File: src/rtl/board_io_pkg.sv
// rtl/board_io_pkg.sv - shared types and constants for the board I/O conditioning block
package board_io_pkg;

   localparam int SYNC_STAGES = 2;
   localparam int PWM_W       = 8;

   typedef enum logic [1:0] {
      HOLD  = 2'd0,
      COUNT = 2'd1,
      RUN   = 2'd2
   } rst_state_t;

   // Plain-vector encodings of the reset FSM states for the state register.
   localparam logic [1:0] ST_HOLD  = HOLD;
   localparam logic [1:0] ST_COUNT = COUNT;
   localparam logic [1:0] ST_RUN   = RUN;

endpackage

File: src/rtl/board_io_ctrl_debounce.sv
// rtl/board_io_ctrl_debounce.sv - one synchronised, debounced input channel with rise pulse
module debounce_ch
   import board_io_pkg::*;
#(
   parameter int DEBOUNCE_CYCLES = 1000000
)
(
   input  logic clk_i,
   input  logic arst_i,
   input  logic din_i,
   output logic dout_o,
   output logic rise_o
);

   localparam int                CNT_W   = $clog2(DEBOUNCE_CYCLES);
   localparam logic [CNT_W-1:0]  CNT_MAX = CNT_W'(DEBOUNCE_CYCLES - 1);

   logic [SYNC_STAGES-1:0] sync_q;
   logic [CNT_W-1:0]       cnt_q;
   logic                   din_s;

   assign din_s = sync_q[SYNC_STAGES-1];

   // Bring the raw pin into the clock domain.
   always_ff @(posedge clk_i or posedge arst_i) begin
      if (arst_i) begin
         sync_q <= '0;
      end else begin
         sync_q <= {sync_q[SYNC_STAGES-2:0], din_i};
      end
   end

   // Accept a new level only after it has differed from the stable value for DEBOUNCE_CYCLES cycles.
   always_ff @(posedge clk_i or posedge arst_i) begin
      if (arst_i) begin
         cnt_q  <= '0;
         dout_o <= 1'b0;
         rise_o <= 1'b0;
      end else begin
         rise_o <= 1'b0;
         if (din_s == dout_o) begin
            cnt_q <= '0;
         end else if (cnt_q == CNT_MAX) begin
            dout_o <= din_s;
            cnt_q  <= '0;
            rise_o <= din_s;
         end else begin
            cnt_q <= cnt_q + CNT_W'(1);
         end
      end
   end

endmodule

File: src/rtl/board_io_ctrl.sv
// rtl/board_io_ctrl.sv - SoC reset sequencing, switch/button debounce and LED drive (PWM via BOARD_IO_LED_PWM_EN)
module board_io_ctrl
   import board_io_pkg::*;
#(
   parameter int NUM_SW          = 16,
   parameter int NUM_BTN         = 5,
   parameter int NUM_LED         = 16,
   parameter int DEBOUNCE_CYCLES = 1000000,
   parameter int RST_HOLD_CYCLES = 256
)
(
   input  logic               clk_i,
   input  logic               arst_i,
   input  logic               pll_locked_i,
   input  logic               rst_btn_n_i,
   input  logic [NUM_SW-1:0]  sw_i,
   input  logic [NUM_BTN-1:0] btn_i,
   input  logic [NUM_LED-1:0] led_i,
   input  logic [7:0]         led_dim_i,
   output logic               soc_arst_o,
   output logic [NUM_SW-1:0]  sw_o,
   output logic [NUM_BTN-1:0] btn_o,
   output logic [NUM_BTN-1:0] btn_rise_o,
   output logic [NUM_LED-1:0] led_o
);

   localparam int                HOLD_W   = (RST_HOLD_CYCLES > 1) ? $clog2(RST_HOLD_CYCLES) : 1;
   localparam logic [HOLD_W-1:0] HOLD_MAX = HOLD_W'(RST_HOLD_CYCLES - 1);

   logic [SYNC_STAGES-1:0] lock_sync_q;
   logic [SYNC_STAGES-1:0] rbtn_sync_q;
   logic                   src_ok;
   logic [1:0]             state_q, state_d;
   logic [HOLD_W-1:0]      hold_cnt_q, hold_cnt_d;
   logic [NUM_SW-1:0]      sw_rise_unused;

   assign src_ok = lock_sync_q[SYNC_STAGES-1] & rbtn_sync_q[SYNC_STAGES-1];

   // Synchronise the reset sources; both read as "not ready" while this block is in reset.
   always_ff @(posedge clk_i or posedge arst_i) begin
      if (arst_i) begin
         lock_sync_q <= '0;
         rbtn_sync_q <= '0;
      end else begin
         lock_sync_q <= {lock_sync_q[SYNC_STAGES-2:0], pll_locked_i};
         rbtn_sync_q <= {rbtn_sync_q[SYNC_STAGES-2:0], rst_btn_n_i};
      end
   end

   // Next-state logic: loss of a reset source always wins over hold-count completion.
   always_comb begin
      state_d    = state_q;
      hold_cnt_d = hold_cnt_q;
      case (state_q)
         ST_HOLD: begin
            hold_cnt_d = '0;
            if (src_ok) begin
               state_d = ST_COUNT;
            end
         end
         ST_COUNT: begin
            if (!src_ok) begin
               state_d    = ST_HOLD;
               hold_cnt_d = '0;
            end else if (hold_cnt_q == HOLD_MAX) begin
               state_d    = ST_RUN;
               hold_cnt_d = '0;
            end else begin
               hold_cnt_d = hold_cnt_q + HOLD_W'(1);
            end
         end
         ST_RUN: begin
            if (!src_ok) begin
               state_d = ST_HOLD;
            end
         end
         default: begin
            state_d    = ST_HOLD;
            hold_cnt_d = '0;
         end
      endcase
   end

   // State register; the SoC reset is registered from the next state so it moves with the FSM.
   always_ff @(posedge clk_i or posedge arst_i) begin
      if (arst_i) begin
         state_q    <= ST_HOLD;
         hold_cnt_q <= '0;
         soc_arst_o <= 1'b1;
      end else begin
         state_q    <= state_d;
         hold_cnt_q <= hold_cnt_d;
         soc_arst_o <= (state_d != ST_RUN);
      end
   end

   genvar gi;
   generate
      for (gi = 0; gi < NUM_SW; gi++) begin : g_sw
         debounce_ch #(.DEBOUNCE_CYCLES(DEBOUNCE_CYCLES)) u_sw (
            .clk_i  (clk_i),
            .arst_i (arst_i),
            .din_i  (sw_i[gi]),
            .dout_o (sw_o[gi]),
            .rise_o (sw_rise_unused[gi])
         );
      end
      for (gi = 0; gi < NUM_BTN; gi++) begin : g_btn
         debounce_ch #(.DEBOUNCE_CYCLES(DEBOUNCE_CYCLES)) u_btn (
            .clk_i  (clk_i),
            .arst_i (arst_i),
            .din_i  (btn_i[gi]),
            .dout_o (btn_o[gi]),
            .rise_o (btn_rise_o[gi])
         );
      end
   endgenerate

`ifdef BOARD_IO_LED_PWM_EN
   logic [PWM_W-1:0] pwm_cnt_q;
   logic             pwm_on;

   // Full scale is forced on so 8'hFF never shows the one-cycle dark slot of the compare.
   assign pwm_on = (led_dim_i == 8'hFF) || (pwm_cnt_q < led_dim_i);

   // Free-running 256-cycle PWM period gating the registered LED request.
   always_ff @(posedge clk_i or posedge arst_i) begin
      if (arst_i) begin
         pwm_cnt_q <= '0;
         led_o     <= '0;
      end else begin
         pwm_cnt_q <= pwm_cnt_q + PWM_W'(1);
         led_o     <= led_i & {NUM_LED{pwm_on}};
      end
   end
`else
   logic led_dim_unused;

   assign led_dim_unused = ^led_dim_i;

   // LEDs follow the GPIO request one cycle later.
   always_ff @(posedge clk_i or posedge arst_i) begin
      if (arst_i) begin
         led_o <= '0;
      end else begin
         led_o <= led_i;
      end
   end
`endif

endmodule

File: config.mk
export PLATFORM = ihp-sg13g2
export DESIGN_NAME = board_io_ctrl
export DESIGN_NICKNAME = d
export VERILOG_FILES = /design/src/rtl/board_io_pkg.sv /design/src/rtl/board_io_ctrl_debounce.sv /design/src/rtl/board_io_ctrl.sv
export SDC_FILE = /design/constraint.sdc
export NUM_CORES = 1
export LEC_CHECK = 0
export BUFFER_PORTS_ARGS = -buffer_cell sg13g2_buf_1
export CAP_MARGIN = 20
export CORE_MARGIN = 20
export CORE_UTILIZATION = 55
export DETAILED_ROUTE_END_ITERATION = 8
export PLACE_DENSITY = 0.74
export SYNTH_ARGS = -nofsm -noshare
export SYNTH_HDL_FRONTEND = slang
export SYNTH_SLANG_ARGS = --single-unit
File: constraint.sdc
create_clock -name clk_i -period 10.23 [get_ports clk_i]
set_input_delay 2.046 -clock clk_i [delete_from_list [all_inputs] [get_ports clk_i]]
set_output_delay 2.046 -clock clk_i [all_outputs]
set_load 0.02 [all_outputs]
Yosys cells after proc, flatten, opt, wreduce, memory -nomap -nowiden:

Index checks and enable logic that the tools add are counted.

* divide/modulo/power cells: 0
* multiplexer cells: 60
* reduce and logical (&&, ||, !) cells: 22
* $lt $le $gt $ge: 0
* bitwise gates (word level): 22
* shifts and indexed selects: 0
* add/sub/neg operators: 22
* multiply operators: 0
* equality and inequality tests: 46

Operator list (count)
* $mux 20: 42
* $add 20x1->20 const B: 21
* $eq 20x20->1 const B: 21
* $reduce_and 2->1: 21
* $eq 1x1->1: 21
* $not 1->1: 21
* $mux 8: 2
* $pmux 8 s2: 1
* $mux 1: 10
* $add 8x1->8 const B: 1
* $eq 8x8->1 const B: 1
* $mux 2: 4
* $pmux 2 s3: 1
* $eq 2x1->1 const B: 1
* $eq 2x2->1 const B: 1
* $logic_not 2->1: 1
* $ne 2x2->1 const B: 1
* $and 1x1->1: 1

* bits in writable memories: 0
* bits in latches: 0
* output and inout port bits: 43
* memories: 0
* memory bits (read-only): 0
* flip-flop bits (word level): 519

Depth between registers and ports, before layout:

Gate-level depths: netlist of the first run.

* depth after elaboration: 5
* mapped depth: 9

Hierarchy:

Synthesis of the first run repeated with hierarchy kept, for this count alone.

* cells, all modules: 2533
* area, all modules: 46969.4 µm²

By module, submodules not included
* debounce_ch: cells an instance 117, area each 2144.6 µm², instances 21, seq. area each 1175.7 µm²
* board_io_ctrl: cells an instance 76, area each 1932.3 µm², instances 1, seq. area each 1518.7 µm²

Worst setup path before layout of the first run:

OpenSTA, ideal clock, no wires.

* kind: register to output
* from: register g_btn[0].u_btn.dout_o
* to: output btn_o[0]
* path buffers: 1
* required time: 8184 ps
* stages on the path, launching flop included: 2
* data arrival time: 308 ps
* setup slack: 7876 ps
* cell sequence: dfrbpq_1 buf_1

RTL lines
* from (decl): RTL line board_io_ctrl_debounce.sv:11 `output logic dout_o,`
* from (signal assigned): RTL line board_io_ctrl_debounce.sv:44 `dout_o <= din_s;`
* to (decl): RTL line board_io_ctrl.sv:22 `output logic [NUM_BTN-1:0] btn_o,`

No word-level cell between the ends.

==> run_results.csv, run 1 <==
group,metric,value,unit
die,io_pins,92,
placement,gp_congestion,0.485,
setup_path,crit_path_start_kind,"primary input",
timing,holdWs,186,ps
power,total_power,4.86,mW
clock_tree,cts_resized,0,
placement,place_area,43600,µm²
routing,drt_wl_total,57500,µm
die,start_util,56.3,%
clock_tree,clkLatencyLatePin,320,ps
setup_path,required,10370,ps
placement,numPortBuffers,83,
logic_synthesis,ys_seq_area_share,56.6,%
timing,max-slew-margin-rel,78.1,%
finish,layout_commonest_cell,"dfrbpq_1",
global_routing,track_usage,7.03,%
routing,wl_metal4,572,µm
die,taps,0,
clock_tree,cts_setup_buffers,0,
logic_synthesis,yosysWarnings,1,
timing,rsz0062_at_grt,"false",
placement,hpwl,40300,µm
clock_tree,cts_buffers,82,
placement,post-place-ws,6270,ps
routing,ant_nets,0,
min_path,hold_path_class,"reg2reg",
logic_synthesis,synth_top_area_share,56.6,%
finish,drive_gt1_share,5.12,%
finish,final_area,48000,µm²
power,irDropWorstVdd,3.62,mV
routing,vias_per_cell,6.17,
setup_path,setup.worst_path.end_class,"async pin",
finish,fin_nets,2498,
finish,fill_cells,3795,
logic_synthesis,ys.flop_type,"dfrbpq_1",
clock_tree,cts_tree,"done",
routing,drt_iter0_drc,554,
logic_synthesis,synthTopCellsByArea,"dfrbpq_1 (57%), xnor2_1 (7.6%), nor2_1 (7.5%)",
clock_tree,clk_path_buf_depth,3,
routing,wl_metal2,33800,µm
die,dieArea,106000,µm²
logic_synthesis,yosysTopAreaCell,"dfrbpq_1",
setup_path,crit_fanout,8,
timing,finClkSkew,6.20,ps
logic_synthesis,synth_seq_cells,519,
global_routing,antenna_found_initial,0,
timing,finalSetupViolations,0,
routing,routedWlPerCell,23.3,µm
die,core,79900,µm²
global_routing,grt_pass1_wl,96100,µm
die,die_h,326,µm
clock_tree,htreeDepth,4,
global_routing,grt_overflow,0,
timing,setup_slack,6650,ps
routing,dr.pass1.iters,4,
logic_synthesis,syn_area_per_cell,18.1,µm²
logic_synthesis,synth_fp_nets,2526,
run_status,violations,"fanout limit",
finish,final_cell_mix,"dfrbpq_1 (519), nor2_1 (464), xnor2_1 (235), buf_1 (194), xor2_1 (188)",
routing,drc_errors,0,
finish,areaGrowthSynthToFinish,6.82,%
run,maxCapViolations,0,
timing,finalHoldViolCount,0,
logic_synthesis,postSynthCellCount,2477,
setup_path,crit_type,"in2async",
routing,vias,15200,
die,core.rowCount,74,
logic_synthesis,synth_area,45000,µm²
timing,drv_fanout,1,
die,die_w,326,µm
timing,min_period,3580,ps
timing,drv_slew,0,
global_routing,grt_max_degree,17,
finish,num_antenna_cells,0,
setup_path,worst_ep_arrival_time,3720,ps
run_status,outcome,"finished, violations left",
logic_synthesis,synthDistinctLibCells,32,
clock_tree,clockRootBuffer,"buf_16",
clock_tree,clk_pin_slew_worst_paths,20,ps
timing,setup-tns-final,0,ps
timing,tightest_slew,549,ps
timing,fin_crit_sh,35.0,%
routing,wl_metal3,23100,µm
power,total_leakage_power,2310,nW
global_routing,grt_pass1_vias,15900,
clock_tree,hold_buffers,0,
timing,timing.fmax,279,MHz
power,power.density,101,nW/µm²
clock_tree,cts.sink_count,519,
==> registers in the layout (all words and copies together), names as in the netlist <==
| name | cells |
|---|---|
| g_sw.u_sw.cnt_q | 320 |
| g_btn.u_btn.cnt_q | 100 |
| g_sw.u_sw.sync_q | 32 |
| g_sw.u_sw.dout_o | 16 |
| led_o | 16 |
| g_btn.u_btn.sync_q | 10 |
| hold_cnt_q | 8 |
| g_btn.u_btn.dout_o | 5 |
| g_btn.u_btn.rise_o | 5 |
| lock_sync_q | 2 |
| rbtn_sync_q | 2 |
| state_q | 2 |
| soc_arst_o | 1 |
==> path summary, 6_finish.rpt <==
kind                       slack (ps)                              start  depth (start not counted)                            endpoint
setup reg to reg                 8550    g_sw[9].u_sw.cnt_q[0]$_DFF_PP0_                          5     g_sw[9].u_sw.cnt_q[9]$_DFF_PP0_
setup / recovery                 6650                             arst_i                          9  g_btn[0].u_btn.cnt_q[10]$_DFF_PP0_
hold reg to reg                   190  g_sw[10].u_sw.sync_q[0]$_DFF_PP0_                          0   g_sw[10].u_sw.sync_q[1]$_DFF_PP0_
max in group clk_i               7490    g_sw[2].u_sw.dout_o$_DFFE_PP0P_                          1                             sw_o[2]
min in group asynchronous        1990                             arst_i                          2   g_sw[10].u_sw.cnt_q[10]$_DFF_PP0_
hold / removal                    190  g_sw[10].u_sw.sync_q[0]$_DFF_PP0_                          0   g_sw[10].u_sw.sync_q[1]$_DFF_PP0_
==> kinds of logic (layout without fill, tap and decap cells) <==
kind of cell / Yosys count / count (layout) / synth area share, %
xor+xnor: 423 / 423 / 13.7
compound gates: 15 / 15 / 0.343
simple gates: 1084 / 1084 / 21.2
mux: 19 / 19 / 0.767
flops: 519 / 519 / 56.6
buf+inv: 417 / 403 / 7.45
==> metal layers <==
| metal | track usage (%) | vias up | part of all wire (%) |
|---|---|---|---|
| Metal1 | - | 8271 | - |
| Metal2 | 18.6 | 6797 | 59 |
| Metal3 | 10.4 | 129 | 40 |
| Metal4 | 0.0160 | 0 | 1.0 |
| Metal5 | 0 | - | 0 |
==> metrics by stage <==
step | utilization [%] | instances
after floorplan | - | 2477
after global placement | 54.6 | 2365
after detailed placement | 54.6 | 2365
after CTS | 60.1 | 2463
after global routing | 60.1 | 2463
final | 60.1 | 2463
==> where the power goes <==
group	switching, mW	internal, mW	total [mW]
Sequential	0.0175	2.78	2.79
Combinational	0.0522	0.0227	0.0751
Clock	0.613	1.37	1.99
Total	0.683	4.17	4.86
==> worst max-delay path, cell delays in order <==
cell and delay (ps):
buf_1 60, inv_2 80, buf_1 190, buf_1 220, buf_1 230, buf_1 220, buf_1 230, buf_1 200
buf_1 240
==> cells in the mapped netlist (6+ instances only) <==
master	n
buf_8	7
nand2b_1	38
xor2_1	188
dfrbpq_1	519
nand3b_1	6
and3_1	7
nand3_1	139
inv_1	111
buf_1	203
and4_1	7
nor2b_1	7
buf_4	37
nand2_1	120
nor4_1	87
buf_2	58
nor3_2	10
nor3_1	43
nor4_2	17
nor2_1	464
nand4_1	112
and2_1	15
xnor2_1	235
mux2_1	19
==> layout make-up <==
cell class,count,area [µm²],area share (%)
clock buffer,97,4400,9.16
clock inverter,1,5.44,0.0113
inverter,111,606,1.26
multi-input combinational,1541,16200,33.7
sequential,519,25400,52.9
timing repair buffer,194,1410,2.93
Power figures use the tool's default switching activity.
==> run 2, diff against run 1 <==
- ABC_AREA: unset -> 1
- CORE_UTILIZATION: 55 -> 60
- PLACE_DENSITY: 0.74 -> 0.78
- clock period: 10.23 -> 3.37 ns (I/O delays scaled with it)
==> run 2 against run 1 <==
  * The flow still finishes with violations (fanout limit)
  * Power increased to 3.0 times the previous value
  * Die area decreased by 13%
  * Global-route usage increased by 1.4 points
  * Utilization increased by 8.5 points
  * Combinational power increased to 3.1 times the previous value
  * Critical path depth increased by 3
  * Design area decreased by 1.9%
  * Synthesized area decreased by 7.0%
  * Clock power increased to 3.0 times the previous value
  * Register-to-register slack got worse by 7100 ps
  * Highest routed layer unchanged
  * Clock skew about the same
==> run_results.csv, run 2 <==
group,metric,value,unit
run_status,outcome,"finished, violations left",
run_status,violations,"fanout limit",
clock_tree,htreeDepth,4,
timing,timing.fmax,508,MHz
logic_synthesis,synth_fp_nets,2524,
finish,num_antenna_cells,0,
setup_path,crit_fanout,4,
finish,seqCellArea,25400,µm²
logic_synthesis,postSynthCellCount,2475,
timing,fin_crit_sh,58.4,%
placement,gp_congestion,0.487,
die,die_w,304,µm
timing,rsz0062_at_grt,"false",
power,total_leakage_power,1670,nW
timing,drv_slew,0,
clock_tree,cts_resized,0,
min_path,holdCritStartpoint,"g_sw[7].u_sw.sync_q[0]$_DFF_PP0_",
die,core,68700,µm²
clock_tree,clkLatencyLatePin,400,ps
timing,finClkSkew,5.83,ps
routing,drt_wl_total,59700,µm
finish,areaGrowthSynthToFinish,12.7,%
setup_path,path_cells,"nand3_1, nor3_2, nand3_1, nor3_2, nand3_1, nor3_2, nand3_1, nor2_2, inv_4, nor3_2, nor2_2, nor2_2",
clock_tree,cts_tree,"done",
setup_path,worst_ep_arrival_time,2250,ps
power,power.density,312,nW/µm²
global_routing,grt_pass1_vias,16900,
logic_synthesis,yosysTopAreaCell,"dfrbpq_1",
placement,numPortBuffers,83,
placement,post-place-ws,1440,ps
setup_path,setup.worst_path.end_class,"flop",
die,taps,0,
logic_synthesis,yosysMostFrequentCell,"dfrbpq_1",
finish,regMostFlops,"g_sw.u_sw.cnt_q",
logic_synthesis,synth_area,41800,µm²
setup_path,reg2reg_from,"g_sw[4].u_sw.cnt_q[0]$_DFF_PP0_",
logic_synthesis,yosysWarnings,1,
global_routing,grt_max_degree,17,
global_routing,track_usage,8.41,%
finish,fin_nets,2735,
finish,drive_gt1_share,10.6,%
global_routing,antenna_found_initial,0,
timing,finalHoldViolCount,0,
finish,fill_cells,2975,
logic_synthesis,yosys-top-cells-count,"dfrbpq_1 (519), nor2_1 (517), inv_1 (384)",
logic_synthesis,synthDistinctLibCells,27,
finish,reg_top3,"g_sw.u_sw.cnt_q x320, g_btn.u_btn.cnt_q x100, g_sw.u_sw.sync_q x32",
setup_path,critPathSlowestCell,"dfrbpq_1",
power,irDropWorstVdd,3.43,mV
routing,drc_errors,0,
die,dieArea,92400,µm²
setup_path,crit_type,"reg2reg",
logic_synthesis,syn_area_per_cell,16.9,µm²
clock_tree,cts.sink_count,519,
die,core.rowCount,69,
setup_path,startpoint,"g_sw[4].u_sw.cnt_q[0]$_DFF_PP0_",
timing,min_period,1970,ps
global_routing,grt_pass1_wl,100000,µm
die,start_util,60.8,%
clock_tree,clk_pin_slew_worst_paths,20,ps
logic_synthesis,synthTopCellsByArea,"dfrbpq_1 (61%), nor2_1 (9.0%), nor3_1 (7.9%)",
routing,ant_nets,0,
routing,dr.pass1.iters,5,
global_routing,grt_overflow,0,
run,maxCapViolations,0,
placement,hpwl,43200,µm
finish,layout_commonest_cell,"dfrbpq_1",
timing,finalSetupViolations,0,
clock_tree,cts_buffers,82,
logic_synthesis,ys.flop_type,"dfrbpq_1",
finish,largest_reg_flops,320,
timing,drv_fanout,1,
setup_path,required,3650,ps
power,total_power,14.7,mW
timing,setup_slack,1400,ps
routing,routedWlPerCell,22.1,µm
min_path,hold_path_class,"reg2reg",
logic_synthesis,ys_seq_area_share,60.8,%
timing,setup-tns-final,0,ps
logic_synthesis,synth_top_area_share,60.8,%
routing,vias,16500,
setup_path,slowest_delay,210,ps
setup_path,crit_path_start_kind,"flop",
routing,drt_iter0_drc,818,
clock_tree,clk_path_buf_depth,3,
clock_tree,cts_setup_buffers,0,
die,io_pins,92,
timing,tightest_slew,308,ps
finish,final_cell_mix,"dfrbpq_1 (519), nor2_1 (517), inv_1 (384), nor3_1 (365), buf_1 (186)",
finish,final_util,68.6,%
die,die_h,304,µm
timing,max-slew-margin-rel,87.7,%
clock_tree,clockRootBuffer,"buf_8",
routing,vias_per_cell,6.12,
clock_tree,hold_buffers,0,
logic_synthesis,synth_seq_cells,519,
finish,multi_input_area,13700,µm²
[run 2: cell types whose count changed after synthesis, moves of 41 or more]
| cell | delta |
|---|---|
| nor3_1 | +322 |
| nand4_1 | -78 |
| xor2_1 | -167 |
| nor3_2 | +98 |
| xnor2_1 | -234 |
| nor2_1 | +53 |
| inv_1 | +273 |
| buf_1 | -142 |
| nand2_1 | +44 |
| buf_2 | -58 |
| nor2_2 | +41 |
| nor4_1 | -61 |
[run 2: path summary, 6_finish.rpt]
kind | endpoint | slack [ps] | depth (start not counted)
worst max-delay path | g_sw[4].u_sw.cnt_q[19]$_DFF_PP0_ | 1400 | 12
worst min-delay path | g_sw[7].u_sw.sync_q[1]$_DFF_PP0_ | 190 | 0
worst max register to register | g_sw[4].u_sw.cnt_q[19]$_DFF_PP0_ | 1400 | 12
worst min register to register | g_sw[7].u_sw.sync_q[1]$_DFF_PP0_ | 190 | 0
max in group asynchronous | g_sw[4].u_sw.cnt_q[4]$_DFF_PP0_ | 1860 | 6
min in group asynchronous | g_btn[3].u_btn.cnt_q[6]$_DFF_PP0_ | 630 | 3
[run 2: logic make-up (layout without fill, tap and decap cells)]
group,after synthesis,count (layout),share of synthesized area [%]
muxes,16,16,0.694
DFF,519,519,60.8
and+or+nand+nor,1431,1431,30.7
AOI/OAI and AO/OA,30,30,0.651
xor gates and xnor gates,22,22,0.764
buffers and inverters,457,682,6.37
[run 2: critical path: cells and delay by family, from the launching register on]
kind / cells / cell delay, ps
buffers and inverters: 1 / 50
DFF: 1 / 210
and+or+nand+nor: 11 / 1600
[run 2: routing by layer]
metal	share of wire, %	vias up	GRT usage (%)	routed length, µm
Metal1	-	8800	-	-
Metal2	58	7453	22.3	34400
Metal5	0	-	0	0
Metal4	2.0	0	0.0689	1170
Metal3	40	262	12.3	24100
[run 2: metrics by stage]
stage | instances | hold slack (ps) | instance area [µm²]
global route | 2700 | 191 | 47100
CTS | 2700 | 183 | 47100
finish | 2700 | 191 | 47100
global placement | 2602 | 184 | 42800
floorplan | 2475 | 184 | 41800
detailed placement | 2602 | 184 | 42800
[run 2: report_power, final]
part	total (mW)	switching [mW]	internal (mW)
registers	8.45	0.0331	8.41
clock network	6.01	1.86	4.15
logic	0.232	0.172	0.0591
total	14.7	2.07	12.6
[run 2: area by class of cell]
type	instances	share of cell area [%]
Multi-Input combinational cell	1499	29.1
Clock inverter	1	0.0115
Timing Repair Buffer	188	2.93
Inverter	396	4.72
Clock buffer	97	9.29
Sequential cell	519	53.9
==> run 3, diff against run 2 <==
- ABC_AREA: 1 -> 0
- CORE_UTILIZATION: 60 -> 61
- clock period: 3.37 -> 2.05 ns (I/O delays scaled with it)
==> run 3 against run 2 <==
  * The flow still finishes with violations (fanout limit)
  * Critical path depth shrank 6
  * Power is 65% higher
  * First-iteration DRC count fell by 6.8%
  * Clock skew grew 1.2 ps
  * Register-to-register slack got worse by 980 ps
  * Global-route usage down 0.68 points
  * Wire length fell by 4.0%
  * Non-clock buffer count up 31
==> run_results.csv, run 3 (synthesized netlist as in run 1, its figures left out) <==
group,metric,value,unit
run_status,outcome,"finished, violations left",
run_status,violations,"fanout limit",
clock_tree,cts_tree,"done",
timing,finalSetupViolations,0,
routing,wl_metal2,34000,µm
die,die_h,311,µm
die,start_util,61.8,%
global_routing,grt_overflow,0,
setup_path,path_cells,"nand4_1, nor3_1, buf_2, nand4_1, xor2_1, nor2_1",
timing,drv_fanout,1,
die,core.rowCount,71,
setup_path,crit_type,"reg2reg",
global_routing,antenna_found_initial,0,
routing,vias_per_cell,6.22,
placement,numPortBuffers,83,
routing,routedWlPerCell,23.0,µm
power,p_clk_share,40.8,%
finish,areaGrowthSynthToFinish,7.30,%
finish,regMostFlops,"g_sw.u_sw.cnt_q",
setup_path,setup.worst_path.end_class,"flop",
clock_tree,clockRootBuffer,"buf_8",
routing,wl_metal3,22500,µm
timing,finClkSkew,6.99,ps
clock_tree,cts_buffers,82,
finish,fin_nets,2523,
routing,ant_nets,0,
power,cell_internal_pwr,20.8,mW
clock_tree,clk_pin_slew_worst_paths,20,ps
clock_tree,hold_buffers,0,
routing,drt_iter0_drc,762,
clock_tree,cts_resized,0,
routing,wl_metal4,748,µm
power,power.density,502,nW/µm²
routing,vias,15500,
timing,drv_slew,0,
timing,timing.fmax,615,MHz
power,share_seq_of_total_power,57.6,%
setup_path,cp_top_family,"simple AND/OR/NAND/NOR gates",
min_path,hold_path_class,"in2reg",
setup_path,worst-path-buf-inv,1,
global_routing,grt_pass1_wl,96800,µm
timing,rsz0062_at_grt,"false",
timing,tightest_slew,478,ps
placement,hpwl,39700,µm
setup_path,required,2330,ps
timing,fin_crit_sh,79.3,%
die,taps,0,
finish,reg_top3,"g_sw.u_sw.cnt_q x320, g_btn.u_btn.cnt_q x100, g_sw.u_sw.sync_q x32",
power,netSwitchingPower,3.40,mW
setup_path,crit_fanout,7,
global_routing,grt_pass1_vias,15900,
placement,dp_cells,2390,
finish,drive_gt1_share,5.59,%
die,io_pins,92,
setup_path,crit_top_cell,"nand4_1",
finish,fill_cells,3205,
routing,dr.pass1.iters,5,
timing,finalHoldViolCount,0,
finish,finalNonFillerCells,2488,
setup_path,critPathSlowestCell,"nor3_1",
routing,drc_errors,0,
setup_path,worst_ep_arrival_time,1910,ps
finish,final_cell_mix,"dfrbpq_1 (519), nor2_1 (464), xnor2_1 (235), buf_1 (206), xor2_1 (188)",
finish,num_antenna_cells,0,
timing,min_period,1630,ps
power,irDropWorstVdd,14.4,mV
setup_path,crit_path_start_kind,"flop",
die,die_w,311,µm
finish,largest_reg_flops,320,
clock_tree,cts_setup_buffers,0,
die,core,72800,µm²
power,switching_share,14.1,%
routing,drt_wl_total,57300,µm
global_routing,grt_max_degree,17,
setup_path,slowest_delay,470,ps
global_routing,track_usage,7.73,%
run,maxCapViolations,0,
finish,layout_commonest_cell,"dfrbpq_1",
clock_tree,clkLatencyLatePin,410,ps
timing,max-slew-margin-rel,80.9,%
timing,setup-tns-final,0,ps
power,pwr-share-comb,1.6,%
clock_tree,clk_path_buf_depth,3,
clock_tree,cts.sink_count,519,
power,total_power,24.2,mW
power,total_leakage_power,1860,nW
die,dieArea,97000,µm²
placement,gp_congestion,0.498,
clock_tree,htreeDepth,4,
run 3: per-layer routing:
layer	part of all wire [%]	up-vias	track usage [%]
Metal2	59	6968	20.9
Metal5	0.026	-	0
Metal1	-	8328	-
Metal4	1.3	7	0.0131
Metal3	39	178	11.1
run 3: cell type report:
cell class	count	area, µm²	share of cell area (%)
Timing Repair Buffer	219	1630	3.39
Sequential cell	519	25400	52.7
Clock inverter	1	5.44	0.0113
Multi-Input combinational cell	1541	16200	33.5
Inverter	111	617	1.28
Clock buffer	97	4380	9.08
run 3: through the flow:
step / utilization (%) / hold slack (ps) / worst slack, ps / cell area (µm²)
after global routing: 66.3 / 9.33 / 318 / 48200
final: 66.3 / 79.6 / 424 / 48200
after floorplan: - / 184 / 292 / 45000
after global placement: 60.3 / 185 / 490 / 43900
after CTS: 66.3 / 21.9 / 445 / 48200
after detailed placement: 60.3 / 184 / 456 / 43900
run 3: power by group through the flow:
stage / combinational, mW / clock, mW / sequential, mW
CTS: 0.402 / 10.0 / 13.9
finish: 0.392 / 9.87 / 13.9
floorplan: 0.340 / 0 / 14.0
global placement: 0.382 / 0 / 14.0
global route: 0.444 / 10.4 / 13.9
detailed placement: 0.397 / 0 / 14.0
run 3: worst paths after layout:
path | endpoint | cells after the start | slack, ps | start
max | g_btn[2].u_btn.cnt_q[17]$_DFF_PP0_ | 6 | 420 | g_btn[2].u_btn.cnt_q[0]$_DFF_PP0_
min | lock_sync_q[0]$_DFF_PP0_ | 1 | 80 | pll_locked_i
max reg2reg | g_btn[2].u_btn.cnt_q[17]$_DFF_PP0_ | 6 | 420 | g_btn[2].u_btn.cnt_q[0]$_DFF_PP0_
min reg2reg | g_sw[4].u_sw.sync_q[1]$_DFF_PP0_ | 0 | 190 | g_sw[4].u_sw.sync_q[0]$_DFF_PP0_
max in group asynchronous | g_sw[13].u_sw.cnt_q[10]$_DFF_PP0_ | 5 | 1070 | arst_i
min in group asynchronous | g_sw[11].u_sw.cnt_q[10]$_DFF_PP0_ | 3 | 400 | arst_i
